This design was run with a modified .lib file in place of the original IHP SG13G2 PDK's. Gate delays, capacitances and power were changed (see the excerpt below), so these are not the results of the original IHP SG13G2. The PDK's .lef, .gds and wire RC files are unchanged.

`config.mk`:
```
export PLATFORM = ihp-sg13g2
export DESIGN_NAME = imm_extract_stage
export DESIGN_NICKNAME = d
export VERILOG_FILES = /design/src/rtl/imm_extract_pkg.sv /design/src/rtl/imm_skid_buf2.sv /design/src/rtl/imm_extract_stage.sv
export SDC_FILE = /design/constraint.sdc
export NUM_CORES = 1
export LEC_CHECK = 0
export ABC_AREA = 1
export BUFFER_PORTS_ARGS = -buffer_cell sg13g2_buf_4
export CELL_PAD_IN_SITES_DETAIL_PLACEMENT = 0
export CELL_PAD_IN_SITES_GLOBAL_PLACEMENT = 1
export CORE_AREA = 22 22 336 339
export DETAILED_ROUTE_END_ITERATION = 8
export DIE_AREA = 0 0 358 361
export LIB_FILES = /design/modified/sg13g2_stdcell_typ_1p20V_25C.lib
export PLACE_DENSITY = 0.86
export SLEW_MARGIN = 5
export SYNTH_ARGS = -nofsm -noshare
export SYNTH_HDL_FRONTEND = slang
export SYNTH_HIERARCHICAL = 1
export SYNTH_SLANG_ARGS = --single-unit
```
`constraint.sdc`:
```
create_clock -name clock -period 0.9 [get_ports clock]
set_input_delay 0.135 -clock clock [delete_from_list [all_inputs] [get_ports clock]]
set_output_delay 0.135 -clock clock [all_outputs]
set_load 0.05 [all_outputs]
```
`src/rtl/imm_extract_pkg.sv`:
```
// Shared types and immediate expansion for the immediate-insertion issue stage.
package imm_extract_pkg;

    localparam int IMM_LEN = 20;

    typedef enum logic [2:0] {
        NONE = 3'd0,
        I    = 3'd1,
        S    = 3'd2,
        B    = 3'd3,
        U    = 3'd4,
        J    = 3'd5,
        Z    = 3'd6
    } imm_type_e;

    // Every expansion fits in 32 bits with correct sign, so callers sign-extend this to XLEN.
    function automatic logic signed [31:0] imm_expand(input logic [IMM_LEN-1:0] imm,
                                                      input imm_type_e     t);
        logic signed [31:0] r;
        case (t)
            I, S:    r = {{20{imm[11]}}, imm[11:0]};
            B:       r = {{19{imm[11]}}, imm[11:0], 1'b0};
            U:       r = {imm, 12'b0};
            J:       r = {{11{imm[19]}}, imm, 1'b0};
            Z:       r = {27'b0, imm[4:0]};
            default: r = '0;
        endcase
        return r;
    endfunction

    function automatic logic imm_replaces(input imm_type_e t);
        return t inside {I, S, B, U, J, Z};
    endfunction

endpackage

```
`src/rtl/imm_skid_buf2.sv`:
```
// Two-entry skid buffer; in_ready comes only from the registered entry count.
module imm_skid_buf2 #(
    parameter int WIDTH = 192
) (
    input  logic             clock,
    input  logic             reset,
    input  logic             flush,
    input  logic             in_valid,
    output logic             in_ready,
    input  logic [WIDTH-1:0] in_data,
    output logic             out_valid,
    input  logic             out_ready,
    output logic [WIDTH-1:0] out_data
);

    logic [1:0]       cnt_p1;
    logic [WIDTH-1:0] head_p1;
    logic [WIDTH-1:0] tail_p1;
    logic             push;
    logic             pop;

    assign in_ready  = (cnt_p1 < 2'd2);
    assign out_valid = (cnt_p1 != 2'd0);
    assign push      = in_valid & in_ready & ~flush;
    assign pop       = out_valid & out_ready & ~flush;

    // Stage p1: entry count is the only reset state
    always_ff @(posedge clock) begin
        if (reset || flush) begin
            cnt_p1 <= 2'd0;
        end else begin
            case ({push, pop})
                2'b10:   cnt_p1 <= cnt_p1 + 2'd1;
                2'b01:   cnt_p1 <= cnt_p1 - 2'd1;
                default: cnt_p1 <= cnt_p1;
            endcase
        end
    end

    always_ff @(posedge clock) begin
        if (push && (cnt_p1 == 2'd0 || pop)) begin
            head_p1 <= in_data;
        end else if (pop && cnt_p1 == 2'd2) begin
            head_p1 <= tail_p1;
        end
        if (push && !pop && cnt_p1 == 2'd1) begin
            tail_p1 <= in_data;
        end
    end

    // Data registers are not reset, so the output is gated to zero while empty.
    assign out_data = out_valid ? head_p1 : '0;

endmodule

```
`src/rtl/imm_extract_stage.sv`:
```
// Immediate-insertion stage: expand the compacted immediate, replace one source, buffer in a skid buffer.
// Optional flush port enabled by defining IMM_FLUSH_EN.
module imm_extract_stage
    import imm_extract_pkg::*;
#(
    parameter int NUM_SRC = 3,
    parameter int XLEN    = 64,
    parameter int IMM_W   = 20,
    localparam int SRC_IW = (NUM_SRC > 1) ? $clog2(NUM_SRC) : 1
) (
    input  logic                    clock,
    input  logic                    reset,
`ifdef IMM_FLUSH_EN
    input  logic                    flush,
`endif
    input  logic                    in_valid,
    output logic                    in_ready,
    input  logic [NUM_SRC*XLEN-1:0] in_src_data,
    input  logic [IMM_W-1:0]        in_imm,
    input  logic [2:0]              in_imm_type,
    input  logic [SRC_IW-1:0]       in_imm_src,
    output logic                    out_valid,
    input  logic                    out_ready,
    output logic [NUM_SRC*XLEN-1:0] out_src_data
);

    logic signed [31:0]       imm_p0;
    logic signed [XLEN-1:0]   imm_x_p0;
    logic                     rep_p0;
    logic [NUM_SRC*XLEN-1:0]  src_p0;
    logic                     flush_c;

`ifdef IMM_FLUSH_EN
    assign flush_c = flush;
`else
    assign flush_c = 1'b0;
`endif

    // Stage p0: combinational expansion and source replacement
    assign imm_p0   = imm_expand(in_imm, imm_type_e'(in_imm_type));
    assign imm_x_p0 = XLEN'(imm_p0);
    assign rep_p0   = imm_replaces(imm_type_e'(in_imm_type));

    always_comb begin
        src_p0 = in_src_data;
        for (int i = 0; i < NUM_SRC; i++) begin
            if (rep_p0 && int'(in_imm_src) == i) begin
                src_p0[i*XLEN +: XLEN] = imm_x_p0;
            end
        end
    end

    always_ff @(posedge clock) begin
        if (!reset && in_valid && rep_p0) begin
            assert (int'(in_imm_src) < NUM_SRC);
        end
    end

    // Stage p1: registered skid buffer
    imm_skid_buf2 #(
        .WIDTH (NUM_SRC*XLEN)
    ) u_skid (
        .clock     (clock),
        .reset     (reset),
        .flush     (flush_c),
        .in_valid  (in_valid),
        .in_ready  (in_ready),
        .in_data   (src_p0),
        .out_valid (out_valid),
        .out_ready (out_ready),
        .out_data  (out_src_data)
    );

endmodule

```
`ihp-sg13g2_excerpts/config.mk`:
```
# Some lines of ihp-sg13g2/config.mk
# The design's config.mk overrides what is set with ?=.
export DONT_USE_CELLS += \
sg13g2_lgcp_1 \
sg13g2_sighold \
sg13g2_slgcp_1 \
sg13g2_dfrbp_2
export IO_PLACER_V ?= Metal2
export IO_PLACER_H ?= Metal3
export MIN_ROUTING_LAYER    ?= Metal2
export MAX_ROUTING_LAYER    ?= Metal5
```
`ihp-sg13g2_excerpts/tech.lef`:
```
# Some lines of ihp-sg13g2/lef/sg13g2_tech.lef
LAYER Metal2
  TYPE ROUTING ;
  DIRECTION VERTICAL ;
  PITCH 0.48 ;
  WIDTH 0.20 ;
END Metal2
LAYER Metal3
  TYPE ROUTING ;
  DIRECTION HORIZONTAL ;
  PITCH 0.42 ;
  WIDTH 0.20 ;
END Metal3
LAYER Metal4
  TYPE ROUTING ;
  DIRECTION VERTICAL ;
  PITCH 0.48 ;
  WIDTH 0.20 ;
END Metal4
LAYER Metal5
  TYPE ROUTING ;
  DIRECTION HORIZONTAL ;
  PITCH 0.42 ;
  WIDTH 0.20 ;
END Metal5
# Some lines of ihp-sg13g2/lef/sg13g2_stdcell.lef
SITE CoreSite
  CLASS CORE ;
  SIZE 0.48 BY 3.78 ;
END CoreSite
```
`ihp-sg13g2_excerpts/setRC.tcl`:
```
# Some lines of ihp-sg13g2/setRC.tcl
# kohm/um and pF/um, for estimates until the routed wires are extracted.
set_layer_rc -layer Metal2 -resistance 2.53519E-03 -capacitance 1.69121E-04
set_layer_rc -layer Metal3 -resistance 1.54329E-03 -capacitance 1.82832E-04
set_layer_rc -layer Metal4 -resistance 6.31424E-04 -capacitance 1.66454E-04
set_layer_rc -layer Metal5 -resistance 6.84051E-04 -capacitance 8.57431E-05
set_wire_rc -signal -resistance 2.07259E-03 -capacitance 1.73072E-04
set_wire_rc -clock -resistance 2.48603E-03 -capacitance 1.44812E-04
```
`ihp-sg13g2_excerpts/modified/cells.lib`:
```
/* modified .lib (not the original values) */
/* An excerpt, not the whole library; the values are the modified ones that the flow read. Cells:
   for some kinds of gate, the type with the most total area after synthesis of the first run. Some
   cells of the worst setup path after layout of the first run are included. Delay tables are given
   for some arcs of that path, cut to the rows and columns near its slews and loads. Further tables
   are examples, with their first few index points only. Other cells, attributes and tables are
   omitted. */
/* /design/modified/sg13g2_stdcell_typ_1p20V_25C.lib (modified) */
library (sg13g2_stdcell_typ_1p20V_25C) {
  delay_model : table_lookup;
  capacitive_load_unit (1,pf);
  leakage_power_unit : "1pW";
  time_unit : "1ns";
  voltage_unit : "1V";
  nom_voltage : 1.2;
  power_lut_template (POWER_7x7ds1) {
    variable_1 : input_transition_time;
    variable_2 : total_output_net_capacitance;
  }
  lu_table_template (TIMING_DELAY_7x7ds1) {
    variable_1 : input_net_transition;
    variable_2 : total_output_net_capacitance;
  }
  power_lut_template (passive_POWER_7x1ds1) {
    variable_1 : input_transition_time;
  }
  cell (sg13g2_a21oi_1) {
    area : 9.072;
    cell_leakage_power : 76.6996;
    pin (Y) {
      direction : "output";
      function : "!((A1*A2)+B1)";
      timing () {
        related_pin : "A1";
        timing_sense : negative_unate;
        timing_type : combinational;
        cell_rise (TIMING_DELAY_7x7ds1) {
          index_1 ("0.0186, 0.0966, 0.174");
          index_2 ("0.001, 0.0234, 0.039");
          values ( \
            "0.0333062, 0.126879, 0.190803", \
            "0.0515799, 0.149925, 0.214149", \
            "0.061583, 0.169301, 0.234343" \
          );
        }
      }
    }
    pin (A1) {
      direction : "input";
      capacitance : 0.00379754;
      rise_capacitance : 0.00376226;
      fall_capacitance : 0.00383282;
    }
    pin (A2) {
      direction : "input";
      capacitance : 0.00384236;
      rise_capacitance : 0.00390073;
      fall_capacitance : 0.00378398;
    }
    pin (B1) {
      direction : "input";
      capacitance : 0.00362665;
      rise_capacitance : 0.00371549;
      fall_capacitance : 0.00353782;
    }
  }
  cell (sg13g2_buf_16) {
    area : 45.36;
    cell_leakage_power : 817.38;
    pin (X) {
      direction : "output";
      function : "A";
    }
    pin (A) {
      direction : "input";
      capacitance : 0.0238699;
      rise_capacitance : 0.0242701;
      fall_capacitance : 0.0234696;
    }
  }
  cell (sg13g2_buf_4) {
    area : 14.5152;
    pin (X) {
      direction : "output";
      function : "A";
      timing () {
        related_pin : "A";
        timing_sense : positive_unate;
        timing_type : combinational;
        cell_rise (TIMING_DELAY_7x7ds1) {
          index_1 ("0.0186, 0.0966");
          index_2 ("0.001, 0.0936, 0.156");
          values ( \
            "0.0481866, 0.099601, 0.129536", \
            "0.0765422, 0.128761, 0.15854" \
          );
        }
      }
    }
    pin (A) {
      direction : "input";
      capacitance : 0.00518301;
      rise_capacitance : 0.00540288;
      fall_capacitance : 0.00496315;
    }
  }
  cell (sg13g2_dfrbpq_1) {
    area : 48.9888;
    cell_leakage_power : 474.78;
    pin (Q) {
      direction : "output";
      function : "IQ";
    }
    pin (CLK) {
      direction : "input";
      capacitance : 0.00362828;
      rise_capacitance : 0.00388985;
      fall_capacitance : 0.00332312;
      internal_power () {
        rise_power (passive_POWER_7x1ds1) {
          index_1 ("0.0186, 0.0966");
          values ( \
            "0.00762229, 0.00735574" \
          );
        }
      }
    }
    pin (D) {
      direction : "input";
      capacitance : 0.0018597;
      rise_capacitance : 0.00184648;
      fall_capacitance : 0.00187293;
    }
    pin (RESET_B) {
      direction : "input";
      capacitance : 0.00666352;
      rise_capacitance : 0.00667653;
      fall_capacitance : 0.00665268;
    }
    ff (IQ,IQN) {
      clear : "RESET_B'";
      clocked_on : "CLK";
      next_state : "D";
    }
  }
  cell (sg13g2_dfrbpq_2) {
    area : 50.8032;
    pin (Q) {
      direction : "output";
      function : "IQ";
      timing () {
        related_pin : "CLK";
        timing_sense : non_unate;
        timing_type : rising_edge;
        cell_rise (TIMING_DELAY_7x7ds1) {
          index_1 ("0.0186, 0.0966");
          index_2 ("0.001, 0.0468");
          values ( \
            "0.117235, 0.167471", \
            "0.14352, 0.193749" \
          );
        }
      }
    }
    pin (CLK) {
      direction : "input";
      capacitance : 0.00364057;
      rise_capacitance : 0.00390258;
      fall_capacitance : 0.00333488;
    }
    pin (D) {
      direction : "input";
      capacitance : 0.0018645;
      rise_capacitance : 0.00185146;
      fall_capacitance : 0.00187754;
    }
    pin (RESET_B) {
      direction : "input";
      capacitance : 0.00672124;
      rise_capacitance : 0.00673481;
      fall_capacitance : 0.00670994;
    }
    ff (IQ,IQN) {
      clear : "RESET_B'";
      clocked_on : "CLK";
      next_state : "D";
    }
  }
  cell (sg13g2_inv_1) {
    area : 5.4432;
    cell_leakage_power : 55.4428;
    pin (Y) {
      direction : "output";
      function : "!(A)";
    }
    pin (A) {
      direction : "input";
      capacitance : 0.00401443;
      rise_capacitance : 0.00408688;
      fall_capacitance : 0.00394199;
    }
  }
  cell (sg13g2_inv_4) {
    area : 10.8864;
    pin (Y) {
      direction : "output";
      function : "!(A)";
      timing () {
        related_pin : "A";
        timing_sense : negative_unate;
        timing_type : combinational;
        cell_fall (TIMING_DELAY_7x7ds1) {
          index_1 ("0.0186, 0.0966");
          index_2 ("0.001, 0.0936, 0.156");
          values ( \
            "0.0131743, 0.0584126, 0.0866238", \
            "0.025904, 0.0953184, 0.126008" \
          );
        }
      }
    }
    pin (A) {
      direction : "input";
      capacitance : 0.0157095;
      rise_capacitance : 0.0159912;
      fall_capacitance : 0.0154277;
    }
  }
  cell (sg13g2_nand2_1) {
    area : 7.2576;
    cell_leakage_power : 47.9349;
    pin (Y) {
      direction : "output";
      function : "!(A*B)";
      internal_power () {
        related_pin : "B";
        rise_power (POWER_7x7ds1) {
          index_1 ("0.0186, 0.0966, 0.174");
          index_2 ("0.001, 0.0234");
          values ( \
            "0.0022826, 0.00245524", \
            "0.00210409, 0.00229595", \
            "0.00224022, 0.00222379" \
          );
        }
      }
    }
    pin (A) {
      direction : "input";
      capacitance : 0.00421346;
      rise_capacitance : 0.00427435;
      fall_capacitance : 0.00415256;
    }
    pin (B) {
      direction : "input";
      capacitance : 0.00434806;
      rise_capacitance : 0.0045202;
      fall_capacitance : 0.00417589;
    }
  }
  cell (sg13g2_nand2_2) {
    area : 10.8864;
    pin (Y) {
      direction : "output";
      function : "!(A*B)";
      timing () {
        related_pin : "B";
        timing_sense : negative_unate;
        timing_type : combinational;
        cell_rise (TIMING_DELAY_7x7ds1) {
          index_1 ("0.0186, 0.0966");
          index_2 ("0.001, 0.0468");
          values ( \
            "0.0169828, 0.062324", \
            "0.0336532, 0.0921178" \
          );
        }
      }
    }
    pin (A) {
      direction : "input";
      capacitance : 0.00816377;
      rise_capacitance : 0.00829896;
      fall_capacitance : 0.00802858;
    }
    pin (B) {
      direction : "input";
      capacitance : 0.00834117;
      rise_capacitance : 0.00869037;
      fall_capacitance : 0.00799197;
    }
  }
  cell (sg13g2_nor2b_1) {
    area : 9.072;
    cell_leakage_power : 125.048;
    pin (Y) {
      direction : "output";
      function : "!(A+!B_N)";
    }
    pin (A) {
      direction : "input";
      capacitance : 0.003362;
      rise_capacitance : 0.00344699;
      fall_capacitance : 0.00327702;
    }
    pin (B_N) {
      direction : "input";
      capacitance : 0.00260582;
      rise_capacitance : 0.00264055;
      fall_capacitance : 0.0025711;
    }
  }
  cell (sg13g2_nor2b_2) {
    area : 12.7008;
    pin (Y) {
      direction : "output";
      function : "!(A+!B_N)";
      timing () {
        related_pin : "A";
        timing_sense : negative_unate;
        timing_type : combinational;
        cell_rise (TIMING_DELAY_7x7ds1) {
          index_1 ("0.0186, 0.0966");
          index_2 ("0.001, 0.0468, 0.078");
          values ( \
            "0.0301075, 0.16358, 0.25195", \
            "0.0502792, 0.198198, 0.286706" \
          );
        }
      }
    }
    pin (A) {
      direction : "input";
      capacitance : 0.0065224;
      rise_capacitance : 0.00670218;
      fall_capacitance : 0.00634263;
    }
    pin (B_N) {
      direction : "input";
      capacitance : 0.00308254;
      rise_capacitance : 0.00313377;
      fall_capacitance : 0.00303131;
    }
  }
  cell (sg13g2_o21ai_1) {
    area : 9.072;
    cell_leakage_power : 73.4512;
    pin (Y) {
      direction : "output";
      function : "!((A1+A2)*B1)";
      timing () {
        related_pin : "A1";
        timing_sense : negative_unate;
        timing_type : combinational;
        cell_rise (TIMING_DELAY_7x7ds1) {
          index_1 ("0.0186, 0.0966, 0.174");
          index_2 ("0.001, 0.0234");
          values ( \
            "0.0487943, 0.163248", \
            "0.0696043, 0.186903", \
            "0.0831353, 0.207148" \
          );
        }
      }
      internal_power () {
        related_pin : "B1";
        rise_power (POWER_7x7ds1) {
          index_1 ("0.0186, 0.0966");
          index_2 ("0.001, 0.0234");
          values ( \
            "0.00179519, 0.00233957", \
            "0.00163261, 0.00208938" \
          );
        }
      }
    }
    pin (A1) {
      direction : "input";
      capacitance : 0.00374242;
      rise_capacitance : 0.00384524;
      fall_capacitance : 0.0036396;
    }
    pin (A2) {
      direction : "input";
      capacitance : 0.00370807;
      rise_capacitance : 0.00391557;
      fall_capacitance : 0.00350056;
    }
    pin (B1) {
      direction : "input";
      capacitance : 0.00356269;
      rise_capacitance : 0.00366258;
      fall_capacitance : 0.0034628;
    }
  }
  cell (sg13g2_tiehi) {
    area : 7.2576;
    cell_leakage_power : 35.4203;
    pin (L_HI) {
      direction : "output";
      function : "1";
    }
  }
  cell (sg13g2_xor2_1) {
    area : 14.5152;
    cell_leakage_power : 194.058;
    pin (X) {
      direction : "output";
      function : "(A^B)";
      timing () {
        related_pin : "A";
        timing_sense : non_unate;
        timing_type : combinational;
        cell_rise (TIMING_DELAY_7x7ds1) {
          index_1 ("0.0186, 0.0966");
          index_2 ("0.001, 0.0234, 0.039");
          values ( \
            "0.0352357, 0.1144, 0.16862", \
            "0.0524038, 0.13426, 0.188656" \
          );
        }
      }
    }
    pin (A) {
      direction : "input";
      capacitance : 0.00574527;
      rise_capacitance : 0.00581365;
      fall_capacitance : 0.00567688;
    }
    pin (B) {
      direction : "input";
      capacitance : 0.00513561;
      rise_capacitance : 0.00521677;
      fall_capacitance : 0.00505445;
    }
  }
}
```
Results with the modified .lib:
==> Yosys cells after proc, flatten, opt, wreduce, memory -nomap -nowiden <==
Index checks and enable logic that the tools add are counted.
{ "totals": {"regBits": 386, "input_bits": 221, "elab_cells": 44} }
{ "classes": {"addsub": 2, "n_lt_le_gt_ge": 1, "eq_ne": 12, "muxes": 8, "bitwise": 2, "n_reduce_logical": 16} }
{ "op_table": {"columns": ["op", "count"], "rows": [
  ["$mux W192", 3],
  ["$mux W64", 3],
  ["$pmux W32 S5", 1],
  ["$eq A3 B3 Y1 const B", 3],
  ["$eq A2 B2 Y1 const B", 4],
  ["$logic_and A1 B1 Y1", 7],
  ["$eq A3 B2 Y1 const B", 2],
  ["$reduce_bool A2 Y1", 3],
  ["$reduce_bool A6 Y1", 1],
  ["$eq A2 B1 Y1 const B", 2],
  ["$logic_not A2 Y1", 2],
  ["$pmux W2 S2", 1],
  ["$eq A3 B1 Y1 const B", 1],
  ["$add A2 B1 Y2 const B", 1],
  ["$and A1 B1 Y1", 2],
  ["$lt A2 B2 Y1 const B", 1],
  ["$reduce_or A2 Y1", 1],
  ["$sub A2 B1 Y2 const B", 1],
  ["$logic_not A1 Y1", 1],
  ["$logic_or A1 B1 Y1", 1]
]} }

==> Logic depth before layout (Yosys ltp) <==
Gate-level depths: netlist of the first run.
{ "depth": {"ltp_word": 5, "mapped_depth": 13, "mapped_depth_nobuf": 9} }

==> Cells and area by module <==
Netlist of the first run, hierarchy kept.
{ "modules_own_cells": {"columns": ["mod", "instances", "cells_each", "area_each_um2", "seq_area_each_um2"], "rows": [
  ["imm_skid_buf2", 1, 2081, 34163.3, 18909.7],
  ["imm_extract_stage", 1, 636, 4984.2, 0.0]
]} }

==> Worst setup path after synthesis of the first run <==
No wires, ideal clock.
{ "synth_path": {"path_type": "flip-flop to output port", "start": "register u_skid.cnt_p1[1]", "end": "output out_src_data[171]", "arrival_ns": 0.892, "required_ns": 0.765, "path_slack_ns": -0.127, "path_stages_with_launch": 7, "n_path_buf": 2, "path_cell_list": "dfrbpq_1 > inv_4 > nand2_2 > inv_1 > buf_2 > buf_1 > nor2b_1"} }
{ "synth_between": {"elab_chain_cells": 2} }
{ "synth_lines": {"columns": ["element", "line", "source"], "rows": [
  ["start, declared", "imm_skid_buf2.sv:16", "logic [1:0] cnt_p1;"],
  ["start signal, assigned", "imm_skid_buf2.sv:33", "2'b10: cnt_p1 <= cnt_p1 + 2'd1;"],
  ["start signal, assigned", "imm_skid_buf2.sv:34", "2'b01: cnt_p1 <= cnt_p1 - 2'd1;"],
  ["start signal, assigned", "imm_skid_buf2.sv:35", "default: cnt_p1 <= cnt_p1;"],
  ["$reduce_bool A2 Y1", "imm_skid_buf2.sv:23", "assign out_valid = (cnt_p1 != 2'd0);"],
  ["via out_valid", "imm_extract_stage.sv:22", "output logic out_valid,"],
  ["$mux W192", "imm_skid_buf2.sv:52", "assign out_data = out_valid ? head_p1 : '0;"],
  ["end, declared", "imm_extract_stage.sv:24", "output logic [NUM_SRC*XLEN-1:0] out_src_data"]
]} }
The timed path passes the listed nets, and every way through them passes these cells.

==> Worst setup path after layout of the first run <==
{ "layout_path": {"start": "register u_skid.cnt_p1[1]", "end": "output out_src_data[182]"} }
{ "layout_between": {"elab_chain_cells": 2} }
{ "layout_lines": {"columns": ["element", "line"], "rows": [
  ["$reduce_bool A2 Y1", "imm_skid_buf2.sv:23"],
  ["$mux W192", "imm_skid_buf2.sv:52"]
]} }
Every way passes these cells.

==> The excerpt's cells in the synthesized netlist of the first run <==
{ "synth_cells_by_type": {"columns": ["cell_type", "count", "area_um2"], "rows": [
  ["dfrbpq_1", 386, 18909.7],
  ["nand2_1", 1215, 8818.0],
  ["o21ai_1", 210, 1905.1],
  ["nor2b_1", 192, 1741.8],
  ["buf_16", 33, 1496.9],
  ["inv_1", 212, 1154.0],
  ["nand2_2", 55, 598.8],
  ["buf_4", 34, 493.5],
  ["a21oi_1", 7, 63.5],
  ["inv_4", 2, 21.8],
  ["xor2_1", 1, 14.5],
  ["tiehi", 1, 7.3],
  ["other types (10)", 369, 3922.7],
  ["total", 2717, 39147.5]
]} }

==> Cell delays on the worst setup path of the routed design of the first run <==
Loads are pin plus wire capacitance. Wire resistance can move a delay away from a plain table lookup.
{ "layout_path_start": {"path_type": "flip-flop to output port", "launch_clk_at_ns": 0.2093} }
{ "layout_arcs": {"columns": ["cell_type", "pins", "edges", "input_wire_delay_ns", "input_transition_ns", "fanout", "load_cap_pF", "arc_delay_ns", "out_arrival_ns"], "rows": [
  ["dfrbpq_2", "CLK->Q", "rise->rise", 0.0000, 0.0179, 2, 0.0238, 0.1418, 0.3511],
  ["inv_4", "A->Y", "rise->fall", 0.0004, 0.0421, 3, 0.0190, 0.0271, 0.3786],
  ["nand2_2", "B->Y", "fall->rise", 0.0002, 0.0192, 2, 0.0258, 0.0415, 0.4204],
  ["inv_4", "A->Y", "rise->fall", 0.0005, 0.0435, 2, 0.0494, 0.0444, 0.4653],
  ["buf_16", "A->X", "fall->fall", 0.0006, 0.0389, 8, 0.1373, 0.0608, 0.5267],
  ["buf_2", "A->X", "fall->fall", 0.0052, 0.0294, 1, 0.0256, 0.0673, 0.5992],
  ["buf_16", "A->X", "fall->fall", 0.0002, 0.0348, 5, 0.0456, 0.0533, 0.6527],
  ["buf_1", "A->X", "fall->fall", 0.0012, 0.0168, 2, 0.0164, 0.0610, 0.7150],
  ["nor2b_2", "A->Y", "fall->rise", 0.0003, 0.0402, 1, 0.0064, 0.0519, 0.7672],
  ["buf_4", "A->X", "rise->rise", 0.0000, 0.0460, 1, 0.0559, 0.0879, 0.8551]
]} }
{ "layout_capture": {"arrival_ns": 0.8565, "required_ns": 0.7650, "path_slack_ns": -0.0915} }

Results with the modified .lib:
==> reports/metrics.csv, run 1 <==
stage,metric,value,unit
route,routed_via_density,4.96,
synth,synth_seq_cells,386,
route,drc,0,
finish,fin_cells,3879,
timing,fmax,1010,MHz
route,routed_wl,101000,um
finish,fin_nets,4094,
clock_tree,ctsHoldBuffers,0,
finish,drive_above_1_share,0.308,
placement,place_hpwl,81200,um
timing,finalCritPeriodShare,1.10,
floorplan,nWellTaps,0,
setup_path,reg2reg_slack,-50,ps
placement,placedCellCount,3759,
pwr,power.leakage,1930,nW
synth,synth_top_area_cell,dfrbpq_1,
timing,whs,78.3,ps
status,violations,setup timing,
global_routing,grt_start_max_net_pins,9,
floorplan,fp.dieH,361,um
synth,yosysSeqAreaShare,0.483,
setup_path,rr_startpoint,u_skid/cnt_p1[0]$_SDFFE_PP0P_,
worst_hold_path,min_path_type,input port to register,
timing,tightestPinTransition,256,ps
global_routing,grt_pass1_wl,147000,um
route,wire_per_inst,26.1,um
finish,fill_cells,5220,
global_routing,grt_use_total,0.0984,
global_routing,grt_pass1_vias,20600,
clock_tree,cts_tree,built,
placement,globalplace.congestion,0.606,
timing,rsz0062_at_grt,true,
route,ant_nets,0,
floorplan,initial_core_util,0.397,
finish,diodes,0,
synth,ys.warnings.count,4,
clock_tree,htreeDepth,3,
setup_path,path_class,register to primary output,
flow_run,drv_cap,0,
timing,worst_clock_skew,9.99,ps
clock_tree,clk_latency,220,ps
clock_tree,cts_made_buffers,58,
synth,synth_ff_type,dfrbpq_1,
finish,area_delta_synth_final,49.2,%
status,status,"complete, but fails checks",
floorplan,die_x,358,um
timing,drv_fanout,0,
finish,multi_input_area,16600,um^2
placement,numPortBuffers,414,
global_routing,antenna_found_initial,0,
timing,worst_slack,-91.5,ps
timing,setup_viol,298,
timing,relSlewSlack,0.898,
synth,yosys.cell_count.top_type,nand2_1,
floorplan,dieArea,129000,um^2
floorplan,core,98500,um^2
route,drtPass1Iterations,5,
synth,yosys-top-cells-count,"nand2_1, dfrbpq_1, nand3_1",
clock_tree,cts_buffer_depth,3,
synth,syn_area_per_cell,14.4,um^2
route,num_vias,19300,
synth,yosysTopAreaCellShare,0.483,
timing,maxSlewViolCount,0,
route,drt-initial-drc-count,792,
clock_tree,clockRootBuffer,buf_16,
worst_hold_path,hp-start,reset,
clock_tree,cts_sinks,386,
floorplan,io_pins,415,
setup_path,crit_start,u_skid/cnt_p1[1]$_SDFFE_PP0P_,
timing,period_needed,991,ps
pwr,powerDensity,722,nW/um^2
setup_path,timing.critical_path.arrival,860,ps
setup_path,cp-end-kind,primary output,
global_routing,overflow,0,
floorplan,rows,83,
timing,finalHoldViolCount,0,
synth,netlist_area,39100,um^2
setup_path,cp.required,760,ps
synth,synth_cell_type_count,22,
synth,ys_top_cells_by_area,"dfrbpq_1, nand2_1, nand3_1, o21ai_1, nor2b_1",
setup_path,crit_fanout,8,
finish,regArea,18900,um^2
pwr,ir_worst_vdd,0.0575,V
setup_path,start_kind,register,
synth,synthCells,2717,
clock_tree,path_clk_slew,20,ps
[final timing paths]
check                                  endpoint  cells past startpoint
setup / recovery              out_src_data[182]                      9
hold / removal    u_skid/cnt_p1[0]$_SDFFE_PP0P_                      4
setup reg to reg  u_skid/head_p1[148]$_DFFE_PP_                     14
hold reg to reg    u_skid/tail_p1[75]$_DFFE_PP_                      2
[where the power goes]
group,switching [mW],total (mW),internal [mW]
combinational,3.77,7.27,3.50
sequential,1.57,20.5,18.9
clock,6.69,14.4,7.70
total,12.0,42.2,30.1
[flip-flops by register name, summed over array words and instances (netlist names)]
name	cells
u_skid/cnt_p1	2
u_skid/head_p1	192
u_skid/tail_p1	192
[stage by stage]
step / setup WS [ps] / power (mW) / cell area, um^2 / util / setup TNS (ps)
floorplan: -127 / 24.7 / 42800 / - / -10520
global placement: -144 / 26.8 / 50400 / 0.511 / -31210
detailed placement: -226 / 27.0 / 50400 / 0.512 / -35600
CTS: -164 / 41.8 / 54900 / 0.557 / -24460
global route: -206 / 43.9 / 58400 / 0.593 / -56650
finish: -91.5 / 42.2 / 58400 / 0.593 / -9340
[cells by family after synthesis]
family / share of synthesized area
simple gates: 0.344
buf+inv: 0.122
flops: 0.483
compound gates: 0.0503
other cells: 0.000371
xor+xnor: 0.000371
[metal layers]
layer | up-vias | track usage | wire [um]
Metal1 | 10600 | - | -
Metal2 | 8398 | 0.199 | 46800
Metal3 | 201 | 0.193 | 53500
Metal4 | 4 | 0.000388 | 1040
Metal5 | - | 0 | 21
[worst max-delay path, cell delays in order, from the launching register on]
cell,delay [ps]
dfrbpq_2,140
inv_4,30
nand2_2,40
inv_4,40
buf_16,60
buf_2,70
buf_16,50
buf_1,60
nor2b_2,50
buf_4,90
[layout make-up]
cell class              instances  area share
flip-flops and latches        386       0.324
clock buffers                  66      0.0512
repair buffers                885       0.271
tie cells                     390      0.0485
multi-input cells            1930       0.284
inverters                     222      0.0216
[placed cells by master (no fill, tap or decap), types with 2 or more instances in the layout]
cell | netlist | routed
a21oi_1 | 7 | 7
buf_1 | 16 | 141
buf_16 | 33 | 153
buf_2 | 53 | 87
buf_4 | 34 | 371
buf_8 | 41 | 199
dfrbpq_1 | 386 | 384
dfrbpq_2 | 0 | 2
inv_1 | 212 | 211
inv_2 | 8 | 4
inv_4 | 2 | 6
nand2_1 | 1215 | 1090
nand2_2 | 55 | 180
nand2b_1 | 9 | 9
nand3_1 | 221 | 221
nand4_1 | 16 | 16
nor2_1 | 3 | 3
nor2b_2 | 0 | 191
o21ai_1 | 210 | 210
tiehi | 1 | 386
tielo | 1 | 4
[timing repair]
item / CTS / global route
resized for setup: 189 / 312
setup buffers: 11 / 49
pin swaps: 2 / 62
endpoints found under the setup margin: 320 / 500
Note: power is estimated with default switching activity, not from simulation.
==> inputs of run 2 (changes only) <==
Settings changed: CORE_AREA 22 22 336 339 to 24 24 338 341, DIE_AREA 0 0 358 361 to 0 0 362 365.
Results with the modified .lib:
==> reports/metrics.csv, run 2 (synthesized netlist as in run 1, its figures left out) <==
stage,metric,value,unit
floorplan,initial_core_util,0.397,
route,drc,0,
clock_tree,clk_latency,220,ps
setup_path,reg2reg_slack,-30,ps
setup_path,critPathMaxStageDelay,140,ps
status,violations,setup timing,
floorplan,dieArea,132000,um^2
clock_tree,clockRootBuffer,buf_16,
placement,numPortBuffers,414,
global_routing,grt_use_total,0.0964,
status,status,"complete, but fails checks",
floorplan,die_x,362,um
timing,drv_fanout,0,
clock_tree,ctsHoldBuffers,0,
setup_path,crit_fanout,7,
finish,finish.instance_area,55500,um^2
global_routing,grt_pass1_vias,20600,
route,wire_per_inst,25.8,um
placement,globalplace.congestion,0.614,
timing,tightestPinTransition,294,ps
global_routing,overflow,0,
timing,worst_clock_skew,9.56,ps
placement,placedCellCount,3758,
finish,fin_nets,4056,
placement,place_hpwl,81900,um
finish,drive_above_1_share,0.294,
flow_run,drv_cap,0,
finish,fin_cells,3841,
timing,rsz0062_at_grt,true,
timing,period_needed,957,ps
floorplan,fp.dieH,365,um
timing,finalHoldViolCount,0,
floorplan,io_pins,415,
route,num_vias,19100,
route,routed_via_density,4.97,
timing,maxSlewViolCount,0,
setup_path,cpMostUsedCell,buf_8,
floorplan,nWellTaps,0,
setup_path,timing.critical_path.arrival,820,ps
setup_path,cp-end-kind,primary output,
timing,relSlewSlack,0.883,
route,routed_wl,99300,um
setup_path,critPathSlowestCell,dfrbpq_2,
pwr,power.leakage,1970,nW
finish,fill_cells,5496,
placement,dpl-instance-area,50300,um^2
setup_path,crit_chain,inv_4 -> nand2_2 -> inv_4 -> buf_16 -> buf_8 -> buf_8 -> nor2b_2 -> buf_8,
pwr,ir_worst_vdd,0.116,V
timing,finalCritPeriodShare,1.06,
finish,final_util,0.564,
finish,diodes,0,
timing,fmax,1050,MHz
clock_tree,htreeDepth,3,
floorplan,rows,83,
finish,most-common-layout-cells,"nand2_1, buf_4, tiehi",
setup_path,cp_num_buf_inv,6,
route,drt-initial-drc-count,799,
floorplan,core,98500,um^2
setup_path,path_delay_family,buffers and inverters,
global_routing,antenna_found_initial,0,
pwr,total_power,41.8,mW
clock_tree,cts_sinks,386,
route,ant_nets,0,
worst_hold_path,min_path_type,input port to register,
timing,worst_slack,-56.5,ps
global_routing,grt_start_max_net_pins,9,
timing,whs,107,ps
global_routing,grt_pass1_wl,147000,um
clock_tree,path_clk_slew,20,ps
timing,setup_viol,192,
clock_tree,cts_made_buffers,58,
finish,final_common_cell,nand2_1,
clock_tree,cts_tree,built,
finish,largestRegisters,"u_skid/head_p1 (192), u_skid/tail_p1 (192), u_skid/cnt_p1 (2)",
setup_path,path_class,register to primary output,
pwr,powerDensity,753,nW/um^2
route,drtPass1Iterations,5,
setup_path,cp.required,760,ps
clock_tree,cts_buffer_depth,3,
setup_path,start_kind,register,
finish,area_delta_synth_final,41.8,%
[run 2: changes by cell type in the layout (fill, tap and decap cells not counted), sizes merged]
| cell | change |
|---|---|
| buf | -38 |
[run 2: metrics by stage]
| stage | TNS [ps] | setup WS [ps] |
|---|---|---|
| 6_report | -4690 | -56.5 |
| 3_5_place_dp | -42600 | -152 |
| 2_1_floorplan | -10520 | -127 |
| 4_1_cts | -19770 | -128 |
| 3_3_place_gp | -39900 | -156 |
| 5_1_grt | -32280 | -159 |
[run 2: worst register-to-register path: cells and delay by family, from the launching register on]
| kind | cells | stage delay, ps |
|---|---|---|
| compound gates | 1 | 90 |
| flops | 1 | 140 |
| simple gates | 2 | 150 |
| buf+inv | 8 | 480 |
[run 2: path summary, 6_finish.rpt]
path / from / to / cells past startpoint
worst max-delay path: u_skid/cnt_p1[1]$_SDFFE_PP0P_ / out_src_data[122] / 8
worst min-delay path: reset / u_skid/cnt_p1[0]$_SDFFE_PP0P_ / 4
worst max register to register: u_skid/cnt_p1[1]$_SDFFE_PP0P_ / u_skid/tail_p1[151]$_DFFE_PP_ / 11
worst min register to register: u_skid/tail_p1[112]$_DFFE_PP_ / u_skid/tail_p1[112]$_DFFE_PP_ / 2
[run 2: timing repair]
action,4_1_cts,5_1_grt
setup buffers,11,9
endpoints found under the setup margin,237,525
gates resized for setup,202,95
pin swaps,3,12
[run 2: metal layers]
metal / vias to the layer above / track usage / wire length (um)
Metal1: 10500 / - / -
Metal2: 8352 / 0.196 / 44800
Metal3: 196 / 0.190 / 53300
Metal4: 7 / 0 / 1120
Metal5: - / 0 / 60
[run 2: cell type report]
type                       instances  area, um^2  share of cell area
sequential                       386       18900               0.341
multi-input combinational       1930       16500               0.296
timing repair buffer             847       13100               0.236
clock buffer                      66        2990              0.0539
tie                              390        2830              0.0510
inverter                         222        1240              0.0224
[run 2: report_power, final]
group	total, mW	internal (mW)	switching, mW
clock network	14.4	7.71	6.72
registers	20.5	18.9	1.59
logic	6.88	3.24	3.64
total	41.8	29.9	11.9
==> inputs of run 3 (changes only) <==
Settings changed: CORE_AREA 24 24 338 341 to 24 24 347 350, DIE_AREA 0 0 362 365 to 0 0 371 374, SYNTH_HIERARCHICAL 1 to default.
Results with the modified .lib:
==> reports/metrics.csv, run 3 <==
stage,metric,value,unit
synth,ys_top_cells_by_area,"dfrbpq_1, nand2_1, nand2_2, o21ai_1, nor2b_1",
synth,yosysTopAreaCellShare,0.456,
synth,yosys.cell_count.top_type,nand2_1,
floorplan,io_pins,415,
floorplan,fp.dieH,374,um
route,ant_nets,0,
route,wl_metal3,50400,um
route,metal4WireLength,2430,um
synth,netlist_area,41500,um^2
finish,area_delta_synth_final,43.7,%
route,num_vias,20600,
timing,fmax,984,MHz
setup_path,crit_fanout,8,
clock_tree,cts_tree,built,
timing,worst_slack,-116,ps
floorplan,die_x,371,um
clock_tree,cts_buffer_depth,3,
timing,finalCritPeriodShare,1.13,
synth,synthCells,2879,
synth,synth_cell_type_count,28,
global_routing,overflow,0,
clock_tree,cts_made_buffers,58,
global_routing,grt_pass1_wl,158000,um
global_routing,grt_use_total,0.0998,
route,routed_wl,109000,um
flow_run,drv_cap,0,
clock_tree,clk_latency,220,ps
floorplan,core,104000,um^2
global_routing,grt_start_max_net_pins,9,
clock_tree,clockRootBuffer,buf_16,
status,status,"complete, but fails checks",
timing,fin_setup_tns,-25530,ps
timing,tightestPinTransition,270,ps
pwr,ir_worst_vdd,0.0457,V
global_routing,grt_pass1_vias,21600,
synth,yosys-top-cells-count,"nand2_1, dfrbpq_1, nand2_2",
timing,finalHoldViolCount,0,
floorplan,initial_core_util,0.400,
setup_path,ff2ff_path_depth,17,
pwr,total_power,45.5,mW
timing,drv_fanout,0,
placement,globalplace.congestion,0.570,
timing,setup_viol,440,
floorplan,dieArea,139000,um^2
synth,syn_area_per_cell,14.4,um^2
route,drt-initial-drc-count,948,
synth,synth_top_area_cell,dfrbpq_1,
setup_path,start_kind,register,
timing,whs,115,ps
finish,fin_nets,4248,
floorplan,nWellTaps,0,
placement,place_hpwl,88000,um
finish,largestRegisters,"u_skid.head_p1 (192), u_skid.tail_p1 (192), u_skid.cnt_p1 (2)",
route,drtPass1Iterations,4,
timing,worst_clock_skew,5.89,ps
clock_tree,path_clk_slew,20,ps
finish,final_common_cell,nand2_1,
finish,diodes,0,
synth,ys.warnings.count,1,
timing,period_needed,1020,ps
route,wire_per_inst,27.1,um
synth,synth_seq_cells,386,
clock_tree,cts_sinks,386,
timing,relSlewSlack,0.892,
synth,yosysSeqAreaShare,0.456,
finish,drive_above_1_share,0.364,
timing,maxSlewViolCount,0,
setup_path,path_class,register to primary output,
worst_hold_path,hold_depth,4,
global_routing,antenna_found_initial,0,
pwr,power.leakage,2060,nW
setup_path,cp-end-kind,primary output,
route,drc,0,
status,violations,setup timing,
setup_path,timing.critical_path.arrival,880,ps
pwr,powerDensity,764,nW/um^2
route,routed_via_density,5.10,
finish,most-common-layout-cells,"nand2_1, buf_4, nand2_2",
clock_tree,htreeDepth,3,
floorplan,rows,85,
worst_hold_path,min_path_type,input port to register,
synth,synth_ff_type,dfrbpq_1,
timing,rsz0062_at_grt,true,
route,wl_metal2,56300,um
placement,numPortBuffers,414,
setup_path,cp.required,760,ps
## run 3: changes by cell type after synthesis, moves of 23 or more
cell      previous run  this run
o21ai_1            210       287
buf_16              33        10
a21o_1               0        34
a21oi_1              7        42
nand3_1            221        93
nor2_1               3        27
nand2b_1             9        50
nand2_2             55       367
nand2b_2             0        91
buf_1               16        72
nand2_1           1215       966
inv_1              212       118
## run 3: cells by family after synthesis
group                     count (synthesis)  share of synthesized area
other                                     1                   0.000175
AOI/OAI and AO/OA                       363                     0.0824
buffers and inverters                   337                     0.0839
xor gates and xnor gates                  1                   0.000350
DFF                                     386                      0.456
and+or+nand+nor                        1791                      0.377
## run 3: layer usage
layer	part of all wire	GRT usage
Metal2	0.52	0.232
Metal3	0.46	0.171
Metal5	0.00063	0
Metal4	0.022	0.00123
## run 3: critical path, cell delays in order, from the launching register on
cell,delay [ps]
dfrbpq_2,120
buf_2,50
nor2_2,100
buf_4,110
buf_2,80
buf_2,80
nor2b_1,50
buf_4,70
## run 3: what timing repair did
action	in CTS	in global routing
resized for setup	155	263
pin swaps	4	31
gates cloned	0	0
endpoints found under the setup margin	391	574
endpoints found under the hold margin	2	0
setup buffers	15	28
hold buffers	1	0
## run 3: per-stage QoR
stage	worst slack [ps]	instance area (um^2)	instances	util
after floorplan	-20.5	44300	3264	-
after global placement	-185	53300	3930	0.514
after detailed placement	-226	53300	3934	0.515
after CTS	-192	57500	4011	0.555
after global routing	-227	59600	4033	0.575
final	-116	59600	4033	0.575
## run 3: path summary, 6_finish.rpt
check | start | slack (ps) | to
worst max-delay path | u_skid.cnt_p1[0]$_SDFFE_PP0P_ | -120 | out_src_data[4]
worst min-delay path | in_src_data[21] | 110 | u_skid.tail_p1[21]$_DFFE_PP_
worst max register to register | u_skid.cnt_p1[1]$_SDFFE_PP0P_ | -110 | u_skid.head_p1[173]$_DFFE_PP_
worst min register to register | u_skid.head_p1[26]$_DFFE_PP_ | 200 | u_skid.head_p1[26]$_DFFE_PP_
## run 3: area by class of cell
class                           count  area (um^2)
Clock buffer                       66         2990
Fill cell                        5621        44000
Inverter                          128          791
Multi-Input combinational cell   2155        19700
Sequential cell                   386        18900
Tie cell                          386         2800
Timing Repair Buffer              912        14400
## run 3: where the power goes
| group | total (mW) | switching (mW) | internal [mW] |
|---|---|---|---|
| clock | 14.5 | 6.77 | 7.71 |
| sequential | 20.2 | 1.37 | 18.9 |
| combinational | 10.8 | 6.19 | 4.62 |
| total | 45.5 | 14.3 | 31.2 |
